`config.mk`:
```
export PLATFORM = asap7
export DESIGN_NAME = ps_pad_poll_scheduler
export DESIGN_NICKNAME = d
export VERILOG_FILES = /design/src/rtl/ps_pad_poll_scheduler.sv
export SDC_FILE = /design/constraint.sdc
export NUM_CORES = 1
export LEC_CHECK = 0
export BUFFER_PORTS_ARGS = -buffer_cell BUFx2_ASAP7_75t_R
export CAP_MARGIN = 5
export CORE_MARGIN = 2
export CORE_UTILIZATION = 30
export CORNER = BC
export CTS_CLUSTER_DIAMETER = 50
export DETAILED_ROUTE_END_ITERATION = 6
export PLACE_DENSITY = 0.45
export REMOVE_ABC_BUFFERS = 1
export SYNTH_ARGS = -nofsm -noshare
export SYNTH_HDL_FRONTEND = slang
export SYNTH_SLANG_ARGS = --single-unit
```
`constraint.sdc`:
```
# times in ps, capacitances in fF
create_clock -name clk -period 315 [get_ports clk]
set_clock_uncertainty 20 [all_clocks]
set_input_delay 63 -clock clk [delete_from_list [all_inputs] [get_ports clk]]
set_output_delay 63 -clock clk [all_outputs]
set_load 0.5 [all_outputs]
```
`src/rtl/ps_pad_poll_scheduler.sv`:
```
// Two-pad DualShock poll sequencer over one shared full-duplex SPI byte engine.
// Latency: one slot per POLL_CYCLES; outputs change only in COMMIT, update_o visible the cycle after.
// Backpressure: waits on byte_done_i per byte (bounded by TIMEOUT); slots arriving while busy are skipped.
module ps_pad_poll_scheduler #(
  parameter int unsigned POLL_CYCLES = 337_500,
  parameter int unsigned SEL_SETUP   = 2_700,
  parameter int unsigned BYTE_GAP    = 1_350,
  parameter int unsigned TIMEOUT     = 21_600
) (
  input  logic        clk,
  input  logic        I_RSTn,
  input  logic        enable_i,
  output logic        byte_start_o,
  output logic [7:0]  byte_tx_o,
  input  logic        byte_done_i,
  input  logic [7:0]  byte_rx_i,
  output logic [1:0]  sel_n_o,
  output logic [15:0] pad0_btn_o,
  output logic [15:0] pad1_btn_o,
  output logic [31:0] pad0_ana_o,
  output logic [31:0] pad1_ana_o,
  output logic [1:0]  present_o,
  output logic        update_o,
  output logic        update_pad_o
);

  localparam int unsigned T_MAX1 = (SEL_SETUP > BYTE_GAP) ? SEL_SETUP : BYTE_GAP;
  localparam int unsigned T_MAX  = (TIMEOUT > T_MAX1) ? TIMEOUT : T_MAX1;
  localparam int TW = $clog2(T_MAX + 1);
  localparam int SW = $clog2(POLL_CYCLES);

  localparam logic [31:0] ANA_IDLE = 32'h80808080;

  typedef enum logic [2:0] {
    S_IDLE,
    S_SETUP,
    S_XFER,
    S_GAP,
    S_COMMIT,
    S_DESEL
  } state_t;

  state_t          state;
  logic [SW-1:0]   slot_cnt;
  logic            slot_wrap;
  logic [TW-1:0]   tmr;
  logic [3:0]      byte_idx;
  logic [1:0]      n_len;
  logic            cur_pad;
  logic            next_pad;
  logic            aborted;
  logic [8:0][7:0] shadow;

  logic            last_byte;
  logic            id_ok;
  logic            reply_ok;
  logic [15:0]     btn_new;
  logic [31:0]     ana_new;

  // Command byte for transfer index k: poll header then zero padding.
  function automatic logic [7:0] cmd_byte(input logic [3:0] idx);
    if (idx == 4'd0)      return 8'h01;
    else if (idx == 4'd1) return 8'h42;
    else                  return 8'h00;
  endfunction

  // Reply length in halfwords from the low ID nibble, clamped to 1..3.
  function automatic logic [1:0] len_decode(input logic [3:0] id_lo);
    if (id_lo == 4'd0)      return 2'd1;
    else if (id_lo > 4'd3)  return 2'd3;
    else                    return id_lo[1:0];
  endfunction

  assign slot_wrap = (slot_cnt == SW'(POLL_CYCLES - 1));
  // Index 1 never matches: the last index is 2+2N >= 4, so the stale n_len there is harmless.
  assign last_byte = (byte_idx == ({1'b0, n_len, 1'b0} + 4'd2));
  assign id_ok     = (shadow[1][7:4] == 4'h4) || (shadow[1][7:4] == 4'h5) ||
                     (shadow[1][7:4] == 4'h7);
  assign reply_ok  = !aborted && (shadow[2] == 8'h5A) && id_ok;
  assign btn_new   = reply_ok ? {shadow[4], shadow[3]} : 16'hFFFF;
  assign ana_new   = (reply_ok && (n_len == 2'd3)) ?
                     {shadow[8], shadow[7], shadow[6], shadow[5]} : ANA_IDLE;

  // Free-running poll slot counter.
  always_ff @(posedge clk or negedge I_RSTn) begin
    if (!I_RSTn) begin
      slot_cnt <= '0;
    end else if (slot_wrap) begin
      slot_cnt <= '0;
    end else begin
      slot_cnt <= slot_cnt + SW'(1);
    end
  end

  // Transaction sequencer: select, byte handshakes, shadow capture, atomic publish.
  always_ff @(posedge clk or negedge I_RSTn) begin
    if (!I_RSTn) begin
      state        <= S_IDLE;
      tmr          <= '0;
      byte_idx     <= '0;
      n_len        <= 2'd1;
      cur_pad      <= 1'b0;
      next_pad     <= 1'b0;
      aborted      <= 1'b0;
      shadow       <= '0;
      sel_n_o      <= 2'b11;
      byte_start_o <= 1'b0;
      byte_tx_o    <= 8'h00;
      pad0_btn_o   <= 16'hFFFF;
      pad1_btn_o   <= 16'hFFFF;
      pad0_ana_o   <= ANA_IDLE;
      pad1_ana_o   <= ANA_IDLE;
      present_o    <= 2'b00;
      update_o     <= 1'b0;
      update_pad_o <= 1'b0;
    end else begin
      byte_start_o <= 1'b0;
      update_o     <= 1'b0;
      case (state)
        S_IDLE: begin
          if (slot_wrap && enable_i) begin
            state    <= S_SETUP;
            cur_pad  <= next_pad;
            next_pad <= ~next_pad;
            sel_n_o  <= next_pad ? 2'b01 : 2'b10;
            tmr      <= '0;
            byte_idx <= '0;
            n_len    <= 2'd1;
            aborted  <= 1'b0;
          end
        end
        S_SETUP: begin
          if (tmr == TW'(SEL_SETUP - 1)) begin
            state        <= S_XFER;
            tmr          <= '0;
            byte_start_o <= 1'b1;
            byte_tx_o    <= cmd_byte(byte_idx);
          end else begin
            tmr <= tmr + TW'(1);
          end
        end
        S_XFER: begin
          // A done coinciding with our own start pulse cannot belong to this byte.
          if (byte_done_i && !byte_start_o) begin
            shadow[byte_idx] <= byte_rx_i;
            if (byte_idx == 4'd1) begin
              n_len <= len_decode(byte_rx_i[3:0]);
            end
            tmr <= '0;
            if (last_byte) begin
              state <= S_COMMIT;
            end else begin
              state    <= S_GAP;
              byte_idx <= byte_idx + 4'd1;
            end
          end else if (tmr == TW'(TIMEOUT)) begin
            aborted <= 1'b1;
            state   <= S_COMMIT;
          end else begin
            tmr <= tmr + TW'(1);
          end
        end
        S_GAP: begin
          if (tmr == TW'(BYTE_GAP - 1)) begin
            state        <= S_XFER;
            tmr          <= '0;
            byte_start_o <= 1'b1;
            byte_tx_o    <= cmd_byte(byte_idx);
          end else begin
            tmr <= tmr + TW'(1);
          end
        end
        S_COMMIT: begin
          if (cur_pad) begin
            pad1_btn_o   <= btn_new;
            pad1_ana_o   <= ana_new;
            present_o[1] <= reply_ok;
          end else begin
            pad0_btn_o   <= btn_new;
            pad0_ana_o   <= ana_new;
            present_o[0] <= reply_ok;
          end
          update_o     <= 1'b1;
          update_pad_o <= cur_pad;
          sel_n_o      <= 2'b11;
          tmr          <= '0;
          state        <= S_DESEL;
        end
        S_DESEL: begin
          if (tmr == TW'(BYTE_GAP - 1)) begin
            state <= S_IDLE;
            tmr   <= '0;
          end else begin
            tmr <= tmr + TW'(1);
          end
        end
        default: begin
          state   <= S_IDLE;
          sel_n_o <= 2'b11;
        end
      endcase
    end
  end

endmodule
```
======== Word level (Yosys, flattened, before mapping) ========
Cells that the tools add are included.
word-level totals
  register bits ........................... 229
operators by class
  equal/unequal tests ..................... 27
  bitwise logic cells ..................... 3
  reductions and logical operators ........ 29
  multiplexer cells ....................... 46
  $add $sub $neg .......................... 4
  magnitude comparators ................... 3
operators by type and width
  kind                   count
  $mux 15                5
  $pmux 15 s5            1
  $bwmux 72              1
  $demux 8 s4            1
  $mux 32                1
  $mux 8                 4
  $mux 3                 7
  $add 19x1->19 const B  1
  $eq 19x19->1 const B   1
  $mux 19                1
  $ne 2x2->1 const B     9
  $pmux 3 s6             1
  $mux 16                1
  $pmux 8 s2             1
  $add 15x1->15 const B  1
  $eq 15x11->1 const B   1
  $eq 15x12->1 const B   1
  $eq 15x15->1 const B   1
  $mux 2                 7
  $eq 4x3->1 const B     3
  $mux 4                 3
  $reduce_and 4->1       3
  $reduce_and 2->1       5
  $eq 8x7->1 const B     1
  29 further kinds       51

======== Depth between registers and ports, before layout ========
Gate-level depths: netlist of the first run.
  word-level depth ........................ 6
  gate-level depth with buffers ........... 9
  depth with buffers taken out ............ 6

======== Worst setup path before layout of the first run ========
OpenSTA, ideal clock, no wires.
  path type ............................... reg2reg
  start point ............................. register slot_cnt[0]
  end point ............................... register slot_cnt[18]
  data arrival time ....................... 259.0 ps
  data required time ...................... 280.4 ps
  stages on the path, launching flop included .. 7
  path slack .............................. 21.4 ps
  period minus slack after synthesis ...... 293.6 ps
  library setup time ...................... 14.6 ps
  buffers on the path ..................... 0
  path through ............................ DFFASRHQNx1 -> OR5x1 -> OR5x1 -> OR4x1 -> OR5x1 -> XOR2x2 -> AND2x4
between the ends
  word-level cells in the longest chain between the ends .. 2
  elaborated cells on any way between the ends .. 3
  those cells by class .................... add/sub: 1; eq/ne: 1; mux: 1
ends and longest elaborated chain
  what                                           line    text
  start, declared                                44      logic [SW-1:0] slot_cnt;
  start signal, assigned                         91      slot_cnt <= slot_cnt + SW'(1);
  $add 19x1->19 or $eq 19x19->1 (tied branches)  91, 74
  $mux 19 (*)                                    88      end else if (slot_wrap) begin
Mark *: on every way between the ends. The rest lies on a longest branch, timed or not.
A chain may end at the register's enable or synchronous reset.

======== Final worst setup path of the first run ========
  start point ............................. register slot_cnt[3]
  end point ............................... register slot_cnt[18]
Same word-level chain as after synthesis.

==> impl_metrics.env, run 1 <==
export IMPL_slew_viol_final=0
export IMPL_rrSetupSlack_ps=30
export IMPL_drt_iter0_markers=213
export IMPL_grt_max_degree=57
export IMPL_cts_root_buf="BUFx8"
export IMPL_start_util_pct=30.32
export IMPL_path_cells="OR5x1 -> OR5x1 -> OR4x1 -> OR5x1 -> XOR2x2 -> AND2x4"
export IMPL_final_fill_count=2408
export IMPL_grt_usage_pct=6.054
export IMPL_leakagePower_uw=0.08879
export IMPL_worstSkewPairLatency_ps=64
export IMPL_wirelength_m2_mm=1.532
export IMPL_drt_total_wl_mm=3.493
export IMPL_hold_class="input pin to flip-flop"
export IMPL_drc_errors=0
export IMPL_grt_setup_unrepaired="no"
export IMPL_maxCapViolCount=0
export IMPL_die_area_um2=678.0
export IMPL_cts_clk_slew_worst_paths_ps=17
export IMPL_area_delta_synth_final_pct=19.56
export IMPL_nets=1313
export IMPL_setup_tns_ps=0
export IMPL_route_m4_wl_um=208
export IMPL_worst_path_max_delay_cell="DFFASRHQNx1"
export IMPL_path_delay_family="simple AND/OR/NAND/NOR gates"
export IMPL_routabilityCongestion=0.5366
export IMPL_synth_seq_area_share_pct=54.89
export IMPL_wl_m3_mm=1.653
export IMPL_cts_setup_buffers=0
export IMPL_synth_top_cell_by_area="DFFASRHQNx1"
export IMPL_synth_area_leaders="DFFASRHQNx1 (55%), OAI21x1 (5.8%), OR3x1 (5.2%)"
export IMPL_cts_buffer_depth=3
export IMPL_timing_critical_path_mode_cell="OR5x1"
export IMPL_routedWlPerCell_um=2.378
export IMPL_viasPerCell=6.719
export IMPL_fmax_mhz=3511
export IMPL_syn_area_per_cell_um2=0.1507
export IMPL_grt_pass1_wl_mm=5.260
export IMPL_chipWidth_um=26.04
export IMPL_drive_above_1_share_pct=20.12
export IMPL_grt_pass1_vias=8871
export IMPL_status="finished clean"
export IMPL_firstDrtPassIters=4
export IMPL_slew_limit_headroom_pct=64.04
export IMPL_pin_count=123
export IMPL_cts_num_sinks=211
export IMPL_period_share_pct=90.43
export IMPL_cts_tree="done"
export IMPL_cts_buffers=14
export IMPL_io_buffers=117
export IMPL_diodes=0
export IMPL_worst_endpoint_required_ps=346
export IMPL_core_area_um2=480.7
export IMPL_hold_viol=0
export IMPL_cp_max_fo=5
export IMPL_h_tree_depth=1
export IMPL_fp_dieH_um=26.04
export IMPL_vdd_ir_drop_max_v=0.006509
export IMPL_reg2reg_from="slot_cnt[3]"
export IMPL_critPathKind="flip-flop to flip-flop"
export IMPL_r2r_end="slot_cnt[18]"
export IMPL_grt_overflow_total=0
export IMPL_multi_input_area_um2=54.97
export IMPL_vias=9870
export IMPL_ys_ff_latch=211
export IMPL_critPathCapture="slot_cnt[18]"
export IMPL_max_slew_worst_pin_slew_ps=115.1
export IMPL_yosys_warnings=1
export IMPL_cp_arrival_ps=316
export IMPL_cp_num_buf_inv=0
export IMPL_critPathLaunch="slot_cnt[3]"
export IMPL_syn_area_um2=145.7
export IMPL_cp_num_cells=6
export IMPL_worst_setup_path_end_kind="flip-flop"
export IMPL_seq_area_um2=79.99
export IMPL_yosys_area_top_type_share_pct=54.89
export IMPL_synthCells=967
export IMPL_ant_nets=0
export IMPL_holdWs_ps=6.626
export IMPL_postLayoutCoreUtil_pct=36.25
export IMPL_final_setup_viol_count=0
export IMPL_critPathLaunchType="flip-flop"
export IMPL_dp_hpwl_mm=2.422
export IMPL_layout_min_cycle_time_ps=284.8
export IMPL_synthDistinctLibCells=30
export IMPL_r2r_cells=6
export IMPL_p_per_area_mw_per_mm2=8891
export IMPL_rows=81
export IMPL_cpPeakStageDelay_ps=52
-- worst min-delay path by stage --
stage,startpoint,to,slack [ps],depth (start not counted)
6_report,byte_rx_i[1],shadow[25],7,2
2_1_floorplan,pad0_ana_o[0],pad0_ana_o[0],17,1
5_1_grt,byte_rx_i[4],shadow[28],1,2
3_5_place_dp,pad1_ana_o[5],pad1_ana_o[5],18,1
4_1_cts,byte_rx_i[7],shadow[39],2,2
3_3_place_gp,pad0_ana_o[9],pad0_ana_o[9],18,1
-- metal layers --
metal | track usage, % | up-vias | part of all wire (%)
M1 | - | 3647 | -
M2 | 15.11 | 5782 | 44
M3 | 11.90 | 365 | 47
M4 | 1.355 | 76 | 6.0
M5 | 1.212 | 0 | 2.8
M6 | 0 | 0 | 0
M7 | 0 | - | 0
-- area by class of cell --
class	instances	share of cell area [%]
flip-flops and latches	211	45.91
multi-input cells	552	31.55
repair buffers	166	7.582
tie cells	216	5.423
inverters	140	3.515
clock buffers	18	2.787
well taps	162	2.712
clock inverters	4	0.5189
-- per-stage QoR --
| step | setup slack [ps] | std cells | instance area [um^2] | power (uW) |
|---|---|---|---|---|
| 2_1_floorplan | 12.06 | 1119 | 150.5 | 695.3 |
| 3_3_place_gp | 34.02 | 1443 | 168.2 | 732.6 |
| 3_5_place_dp | 33.34 | 1443 | 168.2 | 732.6 |
| 4_1_cts | 30.85 | 1468 | 174.1 | 1568 |
| 5_1_grt | 24.35 | 1469 | 174.2 | 1599 |
| 6_report | 30.16 | 1469 | 174.2 | 1549 |
-- layout by cell type, fill, tap and decap left out, types with 2 or more instances in the layout --
| master | netlist | layout |
|---|---|---|
| OA21x2 | 28 | 28 |
| AND4x1 | 24 | 24 |
| BUFx3 | 2 | 38 |
| XOR2x2 | 8 | 8 |
| AND5x1 | 3 | 3 |
| AO21x1 | 64 | 64 |
| BUFx2 | 60 | 121 |
| OA211x2 | 5 | 5 |
| AND2x2 | 13 | 13 |
| OR5x1 | 8 | 8 |
| OR4x1 | 9 | 9 |
| NAND2x1 | 37 | 37 |
| NOR2x1 | 56 | 56 |
| TIEHIx1 | 1 | 211 |
| AOI22x1 | 2 | 2 |
| BUFx16f | 0 | 12 |
| XNOR2x2 | 6 | 6 |
| AOI21x1 | 47 | 47 |
| OAI21x1 | 72 | 72 |
| BUFx8 | 0 | 4 |
| AO32x1 | 6 | 6 |
| TIELOx1 | 1 | 5 |
| NAND3x1 | 4 | 4 |
| BUFx6f | 0 | 7 |
| INVx1 | 140 | 140 |
| OR3x1 | 87 | 87 |
| AND3x1 | 55 | 55 |
| DFFASRHQNx1 | 211 | 211 |
| OR2x2 | 14 | 14 |
-- state kept, by name, summed over array words and instances, names as in the netlist, 3 cells and up --
register	count
shadow	60
pad0_ana_o	32
pad1_ana_o	32
slot_cnt	19
pad0_btn_o	16
pad1_btn_o	16
tmr	15
byte_idx	4
state	3
-- power by group --
| group | internal (uW) | total [uW] | switching, uW |
|---|---|---|---|
| sequential | 655 | 655 | 0 |
| clock | 443 | 832 | 389 |
| combinational | 7.52 | 61.3 | 53.7 |
| total | 1110 | 1550 | 443 |
-- cell families (layout without fill, tap and decap cells) --
kind of cell	count (synthesis)	after routing	synth area share, %
buf+inv	202	328	7.324
flops	211	211	54.89
other cells	2	216	0.06004
xor+xnor	14	14	1.541
compound gates	226	226	16.61
simple gates	312	312	19.57
-- cell usage after synthesis --
master	number
OR4x1	9
XNOR2x2	6
DFFASRHQNx1	211
AND2x4	1
TIELOx1	1
AND5x1	3
XOR2x2	8
NOR3x1	1
NOR2x1	56
AO221x1	1
INVx1	140
OA211x2	5
OR5x1	8
OA21x2	28
BUFx2	60
BUFx3	2
AND3x1	55
TIEHIx1	1
OAI22x1	1
AOI22x1	2
AOI21x1	47
AND4x1	24
OAI21x1	72
AO21x1	64
AO32x1	6
OR2x2	14
NAND2x1	37
NAND3x1	4
AND2x2	13
OR3x1	87
-- what timing repair did --
action                    CTS  global route
hold endpoints to repair   28             2
gates resized for setup     0             0
hold buffers                3             1
Note: power is estimated with default switching activity, not from simulation.
==> inputs of run 2 (changes only) <==
Settings changed: CORE_MARGIN 2 to not set, GPL_TIMING_DRIVEN set to 0, PLACE_DENSITY 0.45 to 0.47.
Clock period 315 ps to 260 ps, I/O delays scaled along.
==> run 2 against run 1 <==
Effect of this change: setup slack lost 27 ps; sequential share of layout area shrank 0.24 points; first-iteration DRC count grew 0.94%; routed wire length shrank 6.3%; final cell count is the same; combinational power grew 26%; sequential power grew 21%; critical path depth grew 1; design area grew 0.53%; die area shrank 15%; critical path type unchanged; critical endpoint is now pad0_ana_o[0]; largest cell class unchanged; largest power group unchanged; highest routed layer unchanged.
==> impl_metrics.env, run 2 (synthesis gave the netlist of run 1 again) <==
export IMPL_grt_max_degree=66
export IMPL_leakagePower_uw=0.09138
export IMPL_viasPerCell=6.785
export IMPL_start_util_pct=30.32
export IMPL_period_share_pct=98.88
export IMPL_place_ws_ps=-62.01
export IMPL_grt_pass1_wl_mm=5.102
export IMPL_rows=81
export IMPL_final_setup_viol_count=0
export IMPL_critPathLaunchType="flip-flop"
export IMPL_slew_viol_final=0
export IMPL_hold_class="input pin to flip-flop"
export IMPL_final_cell_mix="DFFASRHQNx1 (211), TIEHIx1 (211), INVx1 (140)"
export IMPL_grt_setup_unrepaired="yes"
export IMPL_cts_num_sinks=211
export IMPL_worstSkewPairLatency_ps=62
export IMPL_die_area_um2=577.8
export IMPL_holdWs_ps=6.177
export IMPL_fmax_mhz=3890
export IMPL_cpPeakStageDelay_ps=45
export IMPL_routabilityCongestion=0.5453
export IMPL_drt_total_wl_mm=3.274
export IMPL_timing_final_ws_setup_ps=2.921
export IMPL_diodes=0
export IMPL_cp_max_fo=24
export IMPL_postLayoutCoreUtil_pct=36.44
export IMPL_worst_path_max_delay_cell="OR4x2"
export IMPL_dp_hpwl_mm=2.126
export IMPL_cts_tree="done"
export IMPL_fp_dieH_um=24.04
export IMPL_vias=9967
export IMPL_timing_critical_path_mode_cell="OR4x1"
export IMPL_slew_limit_headroom_pct=59.61
export IMPL_hold_viol=0
export IMPL_area_delta_synth_final_pct=20.19
export IMPL_grt_usage_pct=6.787
export IMPL_cp_arrival_ps=282
export IMPL_chipWidth_um=24.04
export IMPL_path_cells="INVx1 -> OR4x1 -> OR4x1 -> OR4x2 -> BUFx12f -> OR3x1 -> OAI21x1"
export IMPL_status="finished clean"
export IMPL_maxCapViolCount=0
export IMPL_drt_iter0_markers=215
export IMPL_largestRegisters="shadow (60), pad0_ana_o (32), pad1_ana_o (32)"
export IMPL_largest_register="shadow"
export IMPL_core_area_um2=480.7
export IMPL_worst_endpoint_required_ps=285
export IMPL_cts_buffer_depth=3
export IMPL_h_tree_depth=1
export IMPL_vdd_ir_drop_max_v=0.008698
export IMPL_p_per_area_mw_per_mm2=10260
export IMPL_io_buffers=117
export IMPL_max_slew_worst_pin_slew_ps=129.2
export IMPL_cts_clk_slew_worst_paths_ps=15
export IMPL_routedWlPerCell_um=2.229
export IMPL_drc_errors=0
export IMPL_grt_pass1_vias=8941
export IMPL_pin_count=123
export IMPL_worst_setup_path_end_kind="flip-flop"
export IMPL_firstDrtPassIters=4
export IMPL_cts_root_buf="BUFx8"
export IMPL_grt_overflow_total=0
export IMPL_ant_nets=0
export IMPL_rrSetupSlack_ps=3
export IMPL_largest_register_ffs=60
export IMPL_layout_min_cycle_time_ps=257.1
export IMPL_nets=1313
export IMPL_drive_above_1_share_pct=21.27
export IMPL_critPathKind="flip-flop to flip-flop"
export IMPL_cts_buffers=13
==> run 2: cell count changes in the layout (fill, tap and decap cells not counted), sizes merged <==
cell	before	now
INV	142	141
BUF	184	186
CKINVDC	2	0
AO21	64	65
==> run 2: through the flow <==
stage	cell area (um^2)	total power (uW)	TNS [ps]	instances
global placement	163.8	889.5	-38031	1398
CTS	174.2	1818	0	1460
detailed placement	166.0	888.0	-7137	1405
global route	175.1	1855	-1.925	1469
finish	175.1	1797	0	1469
floorplan	150.5	842.4	-3554	1119
==> run 2: worst paths after layout <==
kind,start,endpoint,cells after the start
max,shadow[16],pad0_ana_o[0],7
min,byte_rx_i[7],shadow[31],3
max reg2reg,shadow[16],pad0_ana_o[0],7
min reg2reg,pad0_ana_o[18],pad0_ana_o[18],1
max in group asynchronous,I_RSTn,n_len[0],7
min in group asynchronous,I_RSTn,pad0_btn_o[12],4
==> run 2: per-layer routing <==
| layer | GRT usage (%) | vias to the layer above | wire (um) |
|---|---|---|---|
| M1 | - | 3649 | - |
| M2 | 17.13 | 5815 | 1439 |
| M3 | 13.55 | 415 | 1577 |
| M4 | 1.237 | 88 | 178 |
| M5 | 1.289 | 0 | 77 |
| M6 | 0 | 0 | 0 |
| M7 | 0 | - | 0 |
==> run 2: final cells by class <==
| class | instances | area, um^2 |
|---|---|---|
| clock buffer | 20 | 4.666 |
| inverter | 140 | 6.124 |
| clock inverter | 1 | 0.1021 |
| multi-input combinational | 553 | 55.71 |
| sequential | 211 | 79.99 |
| fill | 2367 | 305.5 |
| timing repair buffer | 166 | 14.38 |
| tie | 216 | 9.448 |
| tap | 162 | 4.724 |
==> run 2: where the power goes <==
part / switching [uW] / leakage [uW] / total [uW] / internal, uW
combinational: 65.1 / 0.0635 / 77.5 / 12.4
sequential: 0 / 0.0233 / 794 / 794
clock: 431 / 0.00458 / 925 / 494
total: 496 / 0.0914 / 1800 / 1300
==> run 2: what timing repair did <==
action,CTS,global route
cloned,1,0
setup buffers,22,8
setup endpoints to repair,174,84
endpoints found under the hold margin,96,1
resized for setup,14,4
pin swaps,7,9
hold buffers,11,1
==> run 2: worst max-delay path: cells and delay by family (launching register included) <==
family / cells / cell delay [ps]
and+or+nand+nor: 4 / 131
AOI/OAI and AO/OA: 1 / 6
buffers and inverters: 2 / 29
DFF: 1 / 45
==> inputs of run 3 (changes only) <==
Settings changed: CTS_CLUSTER_SIZE set to 28, PLACE_DENSITY 0.47 to 0.45.
Clock period 260 ps to 330 ps, I/O delays scaled along.
==> run 3 against run 2 <==
Effect of this change: sequential power shrank 21%; first-iteration DRC count shrank 20%; final cell count fell by 3.3%; hold slack got worse by 2.4 ps; largest power group is now registers.
==> impl_metrics.env, run 3 (synthesis gave the netlist of run 1 again) <==
export IMPL_worst_path_max_delay_cell="OR4x1"
export IMPL_leakagePower_uw=0.08486
export IMPL_status="finished clean"
export IMPL_place_inst=1405
export IMPL_diodes=0
export IMPL_cts_clk_slew_worst_paths_ps=16
export IMPL_hold_class="input pin to async pin"
export IMPL_wl_m3_mm=1.593
export IMPL_cts_num_sinks=211
export IMPL_drc_errors=0
export IMPL_drt_iter0_markers=173
export IMPL_firstDrtPassIters=4
export IMPL_hold_viol=0
export IMPL_slew_limit_headroom_pct=30.44
export IMPL_fp_dieH_um=24.04
export IMPL_layout_min_cycle_time_ps=309.5
export IMPL_cpPeakStageDelay_ps=66
export IMPL_maxCapViolCount=0
export IMPL_pin_count=123
export IMPL_critPathKind="flip-flop to flip-flop"
export IMPL_io_buffers=117
export IMPL_p_per_area_mw_per_mm2=7534
export IMPL_worst_endpoint_required_ps=353
export IMPL_grt_max_degree=73
export IMPL_grt_setup_unrepaired="no"
export IMPL_largest_register="shadow"
export IMPL_h_tree_depth=1
export IMPL_path_delay_family="simple AND/OR/NAND/NOR gates"
export IMPL_ant_nets=0
export IMPL_rows=81
export IMPL_worstSkewPairLatency_ps=60
export IMPL_max_slew_worst_pin_slew_ps=222.6
export IMPL_cp_max_fo=21
export IMPL_fin_area_um2=169.8
export IMPL_grt_overflow_total=0
export IMPL_die_area_um2=577.8
export IMPL_critPathLaunchType="flip-flop"
export IMPL_timing_critical_path_mode_cell="OR4x1"
export IMPL_drive_above_1_share_pct=17.24
export IMPL_post_dp_cell_area_um2=165.9
export IMPL_vdd_ir_drop_max_v=0.005913
export IMPL_grt_usage_pct=6.720
export IMPL_cts_root_buf="BUFx8"
export IMPL_dp_hpwl_mm=2.164
export IMPL_core_area_um2=480.7
export IMPL_cp_arrival_ps=332
export IMPL_nets=1272
export IMPL_slew_viol_final=0
export IMPL_chipWidth_um=24.04
export IMPL_cts_tree="done"
export IMPL_final_fill_count=2382
export IMPL_cts_buffer_depth=3
export IMPL_area_delta_synth_final_pct=16.54
export IMPL_wirelength_m2_mm=1.460
export IMPL_route_m4_wl_um=171
export IMPL_drt_total_wl_mm=3.290
export IMPL_viasPerCell=6.852
export IMPL_fmax_mhz=3231
export IMPL_final_cell_mix="DFFASRHQNx1 (211), TIEHIx1 (211), INVx1 (140)"
export IMPL_routabilityCongestion=0.5277
export IMPL_largest_register_ffs=60
export IMPL_path_cells="INVx1 -> OR4x1 -> OR4x1 -> OR4x1 -> BUFx12f -> BUFx10 -> OR3x1 -> OAI21x1"
export IMPL_grt_pass1_vias=8828
export IMPL_period_share_pct=93.80
export IMPL_final_setup_viol_count=0
export IMPL_cts_buffers=11
export IMPL_instances_no_fill=1421
export IMPL_start_util_pct=30.32
export IMPL_worst_setup_path_end_kind="flip-flop"
export IMPL_vias=9736
export IMPL_cp_num_buf_inv=3
export IMPL_grt_pass1_wl_mm=5.017
export IMPL_largestRegisters="shadow (60), pad0_ana_o (32), pad1_ana_o (32)"
export IMPL_routedWlPerCell_um=2.315
run 3: cell types whose count changed in the layout (fill, tap and decap cells not counted), sizes merged:
| cell | previous run | this run |
|---|---|---|
| BUF | 186 | 139 |
| AO21 | 65 | 64 |
| CKINVDC | 0 | 1 |
| INV | 141 | 140 |
run 3: timing repair:
action	CTS	global route
setup buffers	0	3
hold buffers	1	0
hold endpoints to repair	17	0
gates resized for setup	0	1
setup endpoints to repair	0	58
run 3: layout make-up:
type / instances / area, um^2 / share of cell area [%]
clock buffers: 11 / 3.091 / 1.820
clock inverters: 1 / 0.3499 / 0.2061
inverters: 140 / 6.124 / 3.606
multi-input cells: 552 / 55.05 / 32.42
flip-flops and latches: 211 / 79.99 / 47.10
well taps: 162 / 4.724 / 2.782
tie cells: 216 / 9.448 / 5.564
repair buffers: 128 / 11.04 / 6.500
run 3: path summary, 6_finish.rpt:
path / cells after the start / end / from / slack [ps]
setup / recovery: 8 / pad1_ana_o[26] / shadow[18] / 20
min in group clk: 2 / shadow[39] / byte_rx_i[7] / 10
setup reg to reg: 8 / pad1_ana_o[26] / shadow[18] / 20
max in group asynchronous: 3 / sel_n_o[0] / I_RSTn / 148
hold / removal: 2 / shadow[36] / I_RSTn / 4
hold reg to reg: 1 / pad1_ana_o[4] / pad1_ana_o[4] / 18
run 3: metal layers:
metal	vias to the layer above	GRT usage, %	part of all wire, %
M7	-	0	0
M6	0	0	0
M5	0	0.9976	2.0
M4	76	1.270	5.2
M3	332	13.64	48
M2	5770	16.91	44
M1	3558	-	-
run 3: report_power, final:
part	switching, uW	total [uW]	internal [uW]
Clock	327	597	270
Combinational	50.3	58.0	7.68
Sequential	0	625	625
run 3: through the flow:
stage | hold slack (ps) | total power, uW | TNS, ps | utilization [%] | worst slack [ps]
6_report | 3.774 | 1279 | 0 | 35.33 | 20.47
5_1_grt | 2.033 | 1322 | 0 | 35.33 | 11.70
4_1_cts | 1.192 | 1294 | 0 | 35.25 | 0.7153
3_5_place_dp | 18.22 | 699.9 | 0 | 34.52 | 7.618
3_3_place_gp | 17.90 | 701.2 | -17562 | 34.07 | -180.2
2_1_floorplan | 16.88 | 663.7 | 0 | - | 27.06
run 3: worst register-to-register path: stages (launching register included):
cell         delay [ps]
DFFASRHQNx1          46
INVx1                 8
OR4x1                26
OR4x1                31
OR4x1                66
BUFx12f              31
BUFx10               25
OR3x1                32
OAI21x1               6
